$ cat config.mk
export PLATFORM = ihp-sg13g2
export DESIGN_NAME = rom_arbiter_flat
export DESIGN_NICKNAME = d
export VERILOG_FILES = /design/src/rtl/rom_arbiter_if.sv /design/src/rtl/rom_arbiter.sv /design/src/flat_wrapper.sv
export SDC_FILE = /design/constraint.sdc
export NUM_CORES = 1
export LEC_CHECK = 0
export BUFFER_PORTS_ARGS = -buffer_cell sg13g2_buf_2
export CAP_MARGIN = 20
export CORE_MARGIN = 22
export CORE_UTILIZATION = 30
export DETAILED_ROUTE_END_ITERATION = 6
export PLACE_DENSITY_LB_ADDON = 0.3
export RECOVER_POWER = 50
export SLEW_MARGIN = 20
export SYNTH_ARGS = -nofsm -noshare
export SYNTH_HDL_FRONTEND = slang
export SYNTH_SLANG_ARGS = --single-unit
$ cat constraint.sdc
create_clock -name clk -period 1.2 [get_ports clk]
set_clock_uncertainty 0.2 [all_clocks]
set_input_delay 0 -clock clk [delete_from_list [all_inputs] [get_ports clk]]
set_output_delay 0 -clock clk [all_outputs]
set_load 0.1 [all_outputs]
$ cat src/rtl/rom_arbiter_if.sv
// Requester/ROM-side bundle for rom_arbiter; master = requesters + ROM, slave = arbiter.
// Request, grant and response strobes travel together with the ROM address/data pair.
`timescale 1ns/1ps
interface rom_arbiter_if #(
    parameter int NUM_REQ    = 4,
    parameter int ADDR_WIDTH = 8,
    parameter int DATA_WIDTH = 8
);
    logic [NUM_REQ-1:0]            req_valid;
    logic [NUM_REQ*ADDR_WIDTH-1:0] req_addr;
    logic [NUM_REQ-1:0]            req_ready;
    logic [NUM_REQ-1:0]            rsp_valid;
    logic [DATA_WIDTH-1:0]         rsp_data;
    logic [ADDR_WIDTH-1:0]         rom_addr;
    logic [DATA_WIDTH-1:0]         rom_data;

    modport master (
        output req_valid, req_addr, rom_data,
        input  req_ready, rsp_valid, rsp_data, rom_addr
    );

    modport slave (
        input  req_valid, req_addr, rom_data,
        output req_ready, rsp_valid, rsp_data, rom_addr
    );
endinterface

$ cat src/rtl/rom_arbiter.sv
// Round-robin arbiter in front of a sync-read ROM; response 1 cycle after grant, one read/cycle.
// Backpressure: none on responses; ungranted requesters simply wait for req_ready.
`timescale 1ns/1ps
module rom_arbiter #(
    parameter int NUM_REQ    = 4,
    parameter int ADDR_WIDTH = 8,
    parameter int DATA_WIDTH = 8
) (
    input  logic         clk,
    input  logic         rst_n,
    rom_arbiter_if.slave bus
);
    localparam int PTR_W = (NUM_REQ > 1) ? $clog2(NUM_REQ) : 1;
    localparam logic [PTR_W-1:0] LAST_IDX = PTR_W'(NUM_REQ - 1);

    logic [PTR_W-1:0]      ptr_q, ptr_d;
    logic [NUM_REQ-1:0]    inflight_q, inflight_d;

    logic [NUM_REQ-1:0]    grant_raw;
    logic [PTR_W-1:0]      winner;
    logic                  found;
    logic [NUM_REQ-1:0]    grant;
    logic                  grant_any;
    logic [ADDR_WIDTH-1:0] addr_mux;

    // Two passes give the wrapped scan order ptr..NUM_REQ-1 then 0..ptr-1.
    always_comb begin
        grant_raw = '0;
        winner    = '0;
        found     = 1'b0;
        for (int i = 0; i < NUM_REQ; i++) begin
            if (!found && (PTR_W'(i) >= ptr_q) && bus.req_valid[i]) begin
                found        = 1'b1;
                winner       = PTR_W'(i);
                grant_raw[i] = 1'b1;
            end
        end
        for (int i = 0; i < NUM_REQ; i++) begin
            if (!found && (PTR_W'(i) < ptr_q) && bus.req_valid[i]) begin
                found        = 1'b1;
                winner       = PTR_W'(i);
                grant_raw[i] = 1'b1;
            end
        end
    end

    // Grants and the ROM address are combinational, so reset must mask them directly.
    always_comb begin
        grant     = rst_n ? grant_raw : '0;
        grant_any = rst_n & found;
    end

    always_comb begin
        addr_mux = '0;
        for (int i = 0; i < NUM_REQ; i++) begin
            if (grant[i]) begin
                addr_mux = addr_mux | bus.req_addr[i*ADDR_WIDTH +: ADDR_WIDTH];
            end
        end
    end

    always_comb begin
        ptr_d      = ptr_q;
        inflight_d = grant;
        if (grant_any) begin
            ptr_d = (winner == LAST_IDX) ? '0 : winner + 1'b1;
        end
    end

    always_ff @(posedge clk or negedge rst_n) begin
        if (!rst_n) begin
            ptr_q      <= '0;
            inflight_q <= '0;
        end else begin
            ptr_q      <= ptr_d;
            inflight_q <= inflight_d;
        end
    end

    assign bus.req_ready = grant;
    assign bus.rom_addr  = addr_mux;
    assign bus.rsp_valid = inflight_q;
    assign bus.rsp_data  = bus.rom_data;

    a_grant_onehot: assert property (@(posedge clk) disable iff (!rst_n) $onehot0(grant));
    a_grant_valid:  assert property (@(posedge clk) disable iff (!rst_n) (grant & ~bus.req_valid) == '0);
    a_ptr_range:    assert property (@(posedge clk) disable iff (!rst_n) ptr_q <= LAST_IDX);
    a_rsp_onehot:   assert property (@(posedge clk) disable iff (!rst_n) $onehot0(inflight_q));
endmodule

$ cat src/flat_wrapper.sv
// flat-port wrapper written by rule: the top's interface ports become plain ports
module rom_arbiter_flat 
#(
    parameter int NUM_REQ    = 4,
    parameter int ADDR_WIDTH = 8,
    parameter int DATA_WIDTH = 8
)
  (clk, rst_n, bus_req_valid, bus_req_addr, bus_rom_data, bus_req_ready, bus_rsp_valid, bus_rsp_data, bus_rom_addr);
  rom_arbiter_if #(.NUM_REQ(NUM_REQ), .ADDR_WIDTH(ADDR_WIDTH), .DATA_WIDTH(DATA_WIDTH)) bus_i ();
  input  logic clk;
  input  logic rst_n;
  input wire logic [$bits(bus_i.req_valid)-1:0] bus_req_valid;
  input wire logic [$bits(bus_i.req_addr)-1:0] bus_req_addr;
  input wire logic [$bits(bus_i.rom_data)-1:0] bus_rom_data;
  output wire logic [$bits(bus_i.req_ready)-1:0] bus_req_ready;
  output wire logic [$bits(bus_i.rsp_valid)-1:0] bus_rsp_valid;
  output wire logic [$bits(bus_i.rsp_data)-1:0] bus_rsp_data;
  output wire logic [$bits(bus_i.rom_addr)-1:0] bus_rom_addr;
  assign bus_i.req_valid = bus_req_valid;
  assign bus_i.req_addr = bus_req_addr;
  assign bus_i.rom_data = bus_rom_data;
  assign bus_req_ready = bus_i.req_ready;
  assign bus_rsp_valid = bus_i.rsp_valid;
  assign bus_rsp_data = bus_i.rsp_data;
  assign bus_rom_addr = bus_i.rom_addr;
  rom_arbiter #(.NUM_REQ(NUM_REQ), .ADDR_WIDTH(ADDR_WIDTH), .DATA_WIDTH(DATA_WIDTH)) u_core (.clk(clk), .rst_n(rst_n), .bus(bus_i));
endmodule
==> results.json, run 1 <==
{
  "reg2reg_depth": 4,
  "cts_num_sinks": 6,
  "wirelength_um": 5010,
  "core_sq_um": 4160,
  "path_clk_slew_ns": 0.04,
  "grt_use_metal2": 0.162,
  "rsz0062_at_grt": "true",
  "htreeDepth": 1,
  "nNetsFinal": 232,
  "diodes": 0,
  "p_leak_nw": 130,
  "cp_slowest_cell": "dfrbpq_2",
  "ys_types": 20,
  "routed-via-count": 1033,
  "first_pass_iters": 4,
  "synth_nets": 157,
  "cap_violations": 0,
  "clock_latency_ns": 0.14,
  "die_area_sq_um": 11900,
  "final_hold_viol_count": 0,
  "dpl_worst_slack_ns": -0.0741,
  "routedWlPerCell_um": 27.1,
  "cp-end-kind": "primary output",
  "tap_cells": 0,
  "die_x_um": 109,
  "syn_area_per_cell_sq_um": 11.5,
  "vias_per_cell": 5.58,
  "grt-ovfl-total": 0,
  "hold_path_startpoint": "bus_req_valid[2]",
  "max_freq_ghz": 0.724,
  "drv_fanout": 0,
  "fin_util": 0.612,
  "die_h_um": 109,
  "cp.arrival_ns": 1.18,
  "period_needed_ns": 1.38,
  "crit_fanout": 8,
  "busiest_layer": "Metal2",
  "crit_path_frequent_cell": "a221oi_1",
  "status": "finished, violations left",
  "ys_seq_area_frac": 0.230,
  "r2r-start": "u_core.ptr_q[0]",
  "grt_pass1_wl_um": 7590,
  "yosys.area.top_type": "dfrbpq_1",
  "ctsLongestPathBuffers": 2,
  "hold_path.class": "input port to flip-flop",
  "ys_ff_latch": 6,
  "critPathTopFamily": "buffers and inverters",
  "violations": "negative setup slack",
  "required_ns": 1.00,
  "gp_congestion": 0.533,
  "antenna_found_initial": 0,
  "crit_type": "flip-flop to primary output",
  "cts_tree": "built",
  "ir_drop_mv": 1.60,
  "io_buffers": 53,
  "holdPathStages": 4,
  "drive_above_1_share": 0.389,
  "fillCellCount": 230,
  "final_max_slew_viol_count": 0,
  "synthToLayoutAreaGrowth_pct": 99.4,
  "final_common_cell": "buf_2",
  "finish.instance_area_sq_um": 2550,
  "critical_path.startpoint_type": "flip-flop",
  "netlist_top_cells_area": "dfrbpq_1 23%, a221oi_1 20%, buf_1 9.1%",
  "cts-root-buf": "buf_2",
  "r2r-end": "u_core.ptr_q[1]",
  "cp_num_buf_inv": 3,
  "crit_chain": "mux2_1, a221oi_1, buf_2, buf_8, a221oi_1, o21ai_1, buf_16",
  "power_density_nw_per_um2": 556,
  "metal3_usage": 0.0800,
  "slowest_delay_ns": 0.20,
  "yosysWarnings": 1,
  "synth_top_area_frac": 0.230,
  "max_slew_margin": 0.826,
  "cts_buffers": 3,
  "rows": 17,
  "grt_max_degree": 9,
  "min_to": "u_core.ptr_q[1]",
  "remaining_drc_errors": 0,
  "grt_pass1_vias": 1058,
  "layout_common_cells": "46 x buf_2, 18 x a221oi_1, 16 x inv_1, 16 x buf_1, 12 x buf_16",
  "top_level_ports": 70,
  "ff2ff_setup_slack_ns": 0.04,
  "drtIter0Drc": 95,
  "setup_viol": 10,
  "initial_utilization": 0.307,
  "synthCells": 111,
  "fin_crit_sh": 1.15,
  "final_antenna_net_count": 0,
  "grt_usage": 0.0577,
  "place_area_sq_um": 2270,
  "metal4_usage": 0,
  "worst_slack_ns": -0.182,
  "worstMarginPinSlew_ns": 0.437,
  "dp_hpwl_um": 3980,
  "syn_area_sq_um": 1280
}
==> synthesized netlist by cell type, drive strengths merged <==
| cell | count |
|---|---|
| nor2b | 2 |
| buf | 18 |
| a21o | 3 |
| nand3 | 8 |
| nand2 | 5 |
| nor4 | 1 |
| o21ai | 8 |
| nor2 | 5 |
| dfrbpq | 6 |
| mux2 | 1 |
| or2 | 1 |
| and2 | 1 |
| inv | 18 |
| a21oi | 4 |
| nor3 | 10 |
| or3 | 1 |
| a221oi | 18 |
| nand2b | 1 |
==> tightest hold or removal path, stage by stage <==
cell and delay (ns):
buf_2 0.08, nor4_1 0.05, nor2b_1 0.10, a21oi_1 0.08
==> layout make-up <==
type | instances | area (sq um) | share of cell area
clock buffers | 4 | 34.5 | 0.0135
repair buffers | 88 | 1370 | 0.537
multi-input cells | 69 | 746 | 0.293
inverters | 18 | 102 | 0.0399
flip-flops and latches | 6 | 298 | 0.117
==> worst max path at each step <==
stage / from / end / slack, ns / cells after the start
floorplan: u_core.ptr_q[1] / u_core.bus.rsp_valid[1] / -0.87 / 4
global placement: u_core.ptr_q[0] / bus_rom_addr[5] / -0.04 / 7
detailed placement: u_core.ptr_q[0] / bus_rom_addr[3] / -0.07 / 7
CTS: u_core.ptr_q[1] / bus_rom_addr[5] / -0.19 / 7
global route: u_core.ptr_q[1] / bus_rom_addr[5] / -0.28 / 7
finish: u_core.ptr_q[1] / bus_rom_addr[3] / -0.18 / 7
==> power breakdown <==
part | switching [W] | internal (W)
Combinational | 0.000541 | 0.000443
Clock | 0.0000448 | 0.0000584
Sequential | 0.0000152 | 0.000314
==> what timing repair did <==
item	CTS	global route
setup buffers	4	1
resized for setup	3	8
setup endpoints to repair	12	14
hold buffers	11	0
endpoints found under the hold margin	10	0
pin swaps	10	2
==> routing by layer <==
layer   vias up  part of all wire  routed length (um)
Metal2      472              0.59                2970
Metal3       16              0.40                2000
Metal5        -                 0                   0
Metal1      545                 -                   -
Metal4        0            0.0090                  45
==> per-stage QoR <==
stage	hold WS (ns)	total power (W)	TNS, ns	cells
2_1_floorplan	-0.103	0.000841	-4.52	111
5_1_grt	0.0295	0.00148	-2.52	185
3_5_place_dp	-0.200	0.00120	-0.452	167
3_3_place_gp	-0.200	0.00119	-0.230	167
6_report	0.00289	0.00142	-1.47	185
4_1_cts	-0.00481	0.00139	-1.57	184
==> flip-flops by register name (all words and copies together), names as in the netlist <==
register and flops:
u_core.bus.rsp_valid 4, u_core.ptr_q 2
==> cell families (layout without fill, tap and decap cells) <==
group	after synthesis	in the layout	share of synthesized area
flip-flops	6	6	0.230
multiplexers	1	1	0.0142
AO/OA/AOI/OAI	33	33	0.320
AND/OR/NAND/NOR	35	35	0.239
buffers and inverters	36	110	0.197
(Power assumes the default switching activity.)
==> run 2, diff against run 1 <==
--- a/config.mk
+++ b/config.mk
@@ -10,7 +10,7 @@
 export CORE_MARGIN = 22
 export CORE_UTILIZATION = 30
 export DETAILED_ROUTE_END_ITERATION = 6
-export PLACE_DENSITY_LB_ADDON = 0.3
+export PLACE_DENSITY = 0.65
 export RECOVER_POWER = 50
 export SLEW_MARGIN = 20
 export SYNTH_ARGS = -nofsm -noshare
==> results.json, run 2 (synthesized netlist as in run 1, its figures left out) <==
{
  "status": "finished, violations left",
  "violations": "negative setup slack",
  "die_area_sq_um": 11900,
  "crit_type": "flip-flop to primary output",
  "crit_chain": "mux2_1, a221oi_1, buf_2, a221oi_1, o21ai_1, buf_16",
  "route.metal4.wl_um": 80,
  "max_slew_margin": 0.828,
  "cts_tree": "built",
  "cp.arrival_ns": 1.24,
  "crit_path_frequent_cell": "a221oi_1",
  "cap_violations": 0,
  "grt_pass1_vias": 1114,
  "htreeDepth": 1,
  "tap_cells": 0,
  "grt_pass1_wl_um": 7910,
  "dpl_worst_slack_ns": -0.108,
  "crit_fanout": 7,
  "metal4_usage": 0,
  "p_leak_nw": 128,
  "dp_hpwl_um": 4050,
  "holdPathStages": 4,
  "final_common_cell": "buf_2",
  "setup_viol": 12,
  "slowest_delay_ns": 0.21,
  "final_hold_viol_count": 0,
  "drtIter0Drc": 78,
  "clock_latency_ns": 0.14,
  "rows": 17,
  "routedWlPerCell_um": 27.9,
  "top_level_ports": 70,
  "final_antenna_net_count": 0,
  "nNetsFinal": 236,
  "ctsLongestPathBuffers": 2,
  "grt_usage": 0.0597,
  "synthToLayoutAreaGrowth_pct": 101,
  "cts-root-buf": "buf_2",
  "cp-end-kind": "primary output",
  "required_ns": 1.00,
  "max_freq_ghz": 0.697,
  "die_x_um": 109,
  "largest_reg_flops": 4,
  "cts_num_sinks": 6,
  "worst_slack_ns": -0.235,
  "grt_max_degree": 9,
  "drive_above_1_share": 0.381,
  "hold_path.class": "input port to flip-flop",
  "metal2_length_um": 3050,
  "whs_ns": 0.0252,
  "wirelength_um": 5270,
  "io_buffers": 53,
  "vias_per_cell": 5.58,
  "power_density_nw_per_um2": 553,
  "rsz0062_at_grt": "true",
  "remaining_drc_errors": 0,
  "drv_fanout": 0,
  "worstMarginPinSlew_ns": 0.430,
  "antenna_found_initial": 0,
  "busiest_layer": "Metal2",
  "core_sq_um": 4160,
  "critical_path.startpoint_type": "flip-flop",
  "gp_congestion": 0.539,
  "wl_metal3_um": 2140,
  "cts_buffers": 3,
  "fin_util": 0.617,
  "first_pass_iters": 4,
  "place_area_sq_um": 2250,
  "reg2reg_depth": 5,
  "period_needed_ns": 1.44,
  "die_h_um": 109,
  "routed-via-count": 1054,
  "final_max_slew_viol_count": 0,
  "grt_use_metal2": 0.163,
  "ir_drop_mv": 3.29,
  "finish.instance_area_sq_um": 2570,
  "diodes": 0,
  "layout_common_cells": "45 x buf_2, 22 x buf_1, 18 x a221oi_1, 16 x inv_1, 12 x buf_16",
  "metal3_usage": 0.0866,
  "grt-ovfl-total": 0,
  "cp_slowest_cell": "dfrbpq_2",
  "fin_crit_sh": 1.20,
  "path_clk_slew_ns": 0.04,
  "initial_utilization": 0.307
}
run 2: stage by stage:
stage / instances / TNS, ns / total power (W)
2_1_floorplan: 111 / -4.52 / 0.000841
3_3_place_gp: 168 / -0.177 / 0.00118
3_5_place_dp: 168 / -0.658 / 0.00120
4_1_cts: 186 / -1.77 / 0.00139
5_1_grt: 189 / -2.45 / 0.00147
6_report: 189 / -1.84 / 0.00142
run 2: timing repair:
item	CTS	global route
setup endpoints to repair	11	15
endpoints found under the hold margin	11	0
setup buffers	3	3
hold buffers	12	0
resized for setup	5	8
pin swaps	8	3
run 2: critical path: cells and delay by family (launching register included):
kind                   cells  cell delay, ns
buffers and inverters      2            0.31
flip-flops                 1            0.21
AO/OA/AOI/OAI              3            0.40
multiplexers               1            0.16
run 2: where the power goes:
part | switching [W] | total (W) | internal [W]
sequential | 0.0000144 | 0.000328 | 0.000313
clock | 0.0000453 | 0.000104 | 0.0000584
combinational | 0.000550 | 0.000987 | 0.000437
total | 0.000610 | 0.00142 | 0.000809
run 2: final cells by class:
| cell class | count | area (sq um) |
|---|---|---|
| Sequential cell | 6 | 298 |
| Clock buffer | 4 | 34.5 |
| Fill cell | 231 | 1600 |
| Inverter | 18 | 102 |
| Multi-Input combinational cell | 69 | 753 |
| Timing Repair Buffer | 92 | 1380 |
run 2: metal layers:
metal / part of all wire / vias to the layer above
Metal4: 0.015 / 0
Metal5: 0 / -
Metal3: 0.41 / 20
Metal2: 0.58 / 483
Metal1: - / 551
run 2: path summary, 6_finish.rpt:
path | start | to | slack, ns
worst max-delay path | u_core.ptr_q[1] | bus_rom_addr[5] | -0.24
worst max register to register | u_core.ptr_q[1] | u_core.bus.rsp_valid[0] | 0
worst min-delay path | bus_req_valid[0] | u_core.ptr_q[1] | 0.03
min in group asynchronous | rst_n | u_core.ptr_q[0] | 0.05
worst min register to register | u_core.ptr_q[0] | u_core.ptr_q[0] | 0.23
max in group asynchronous | rst_n | u_core.ptr_q[1] | 0.50
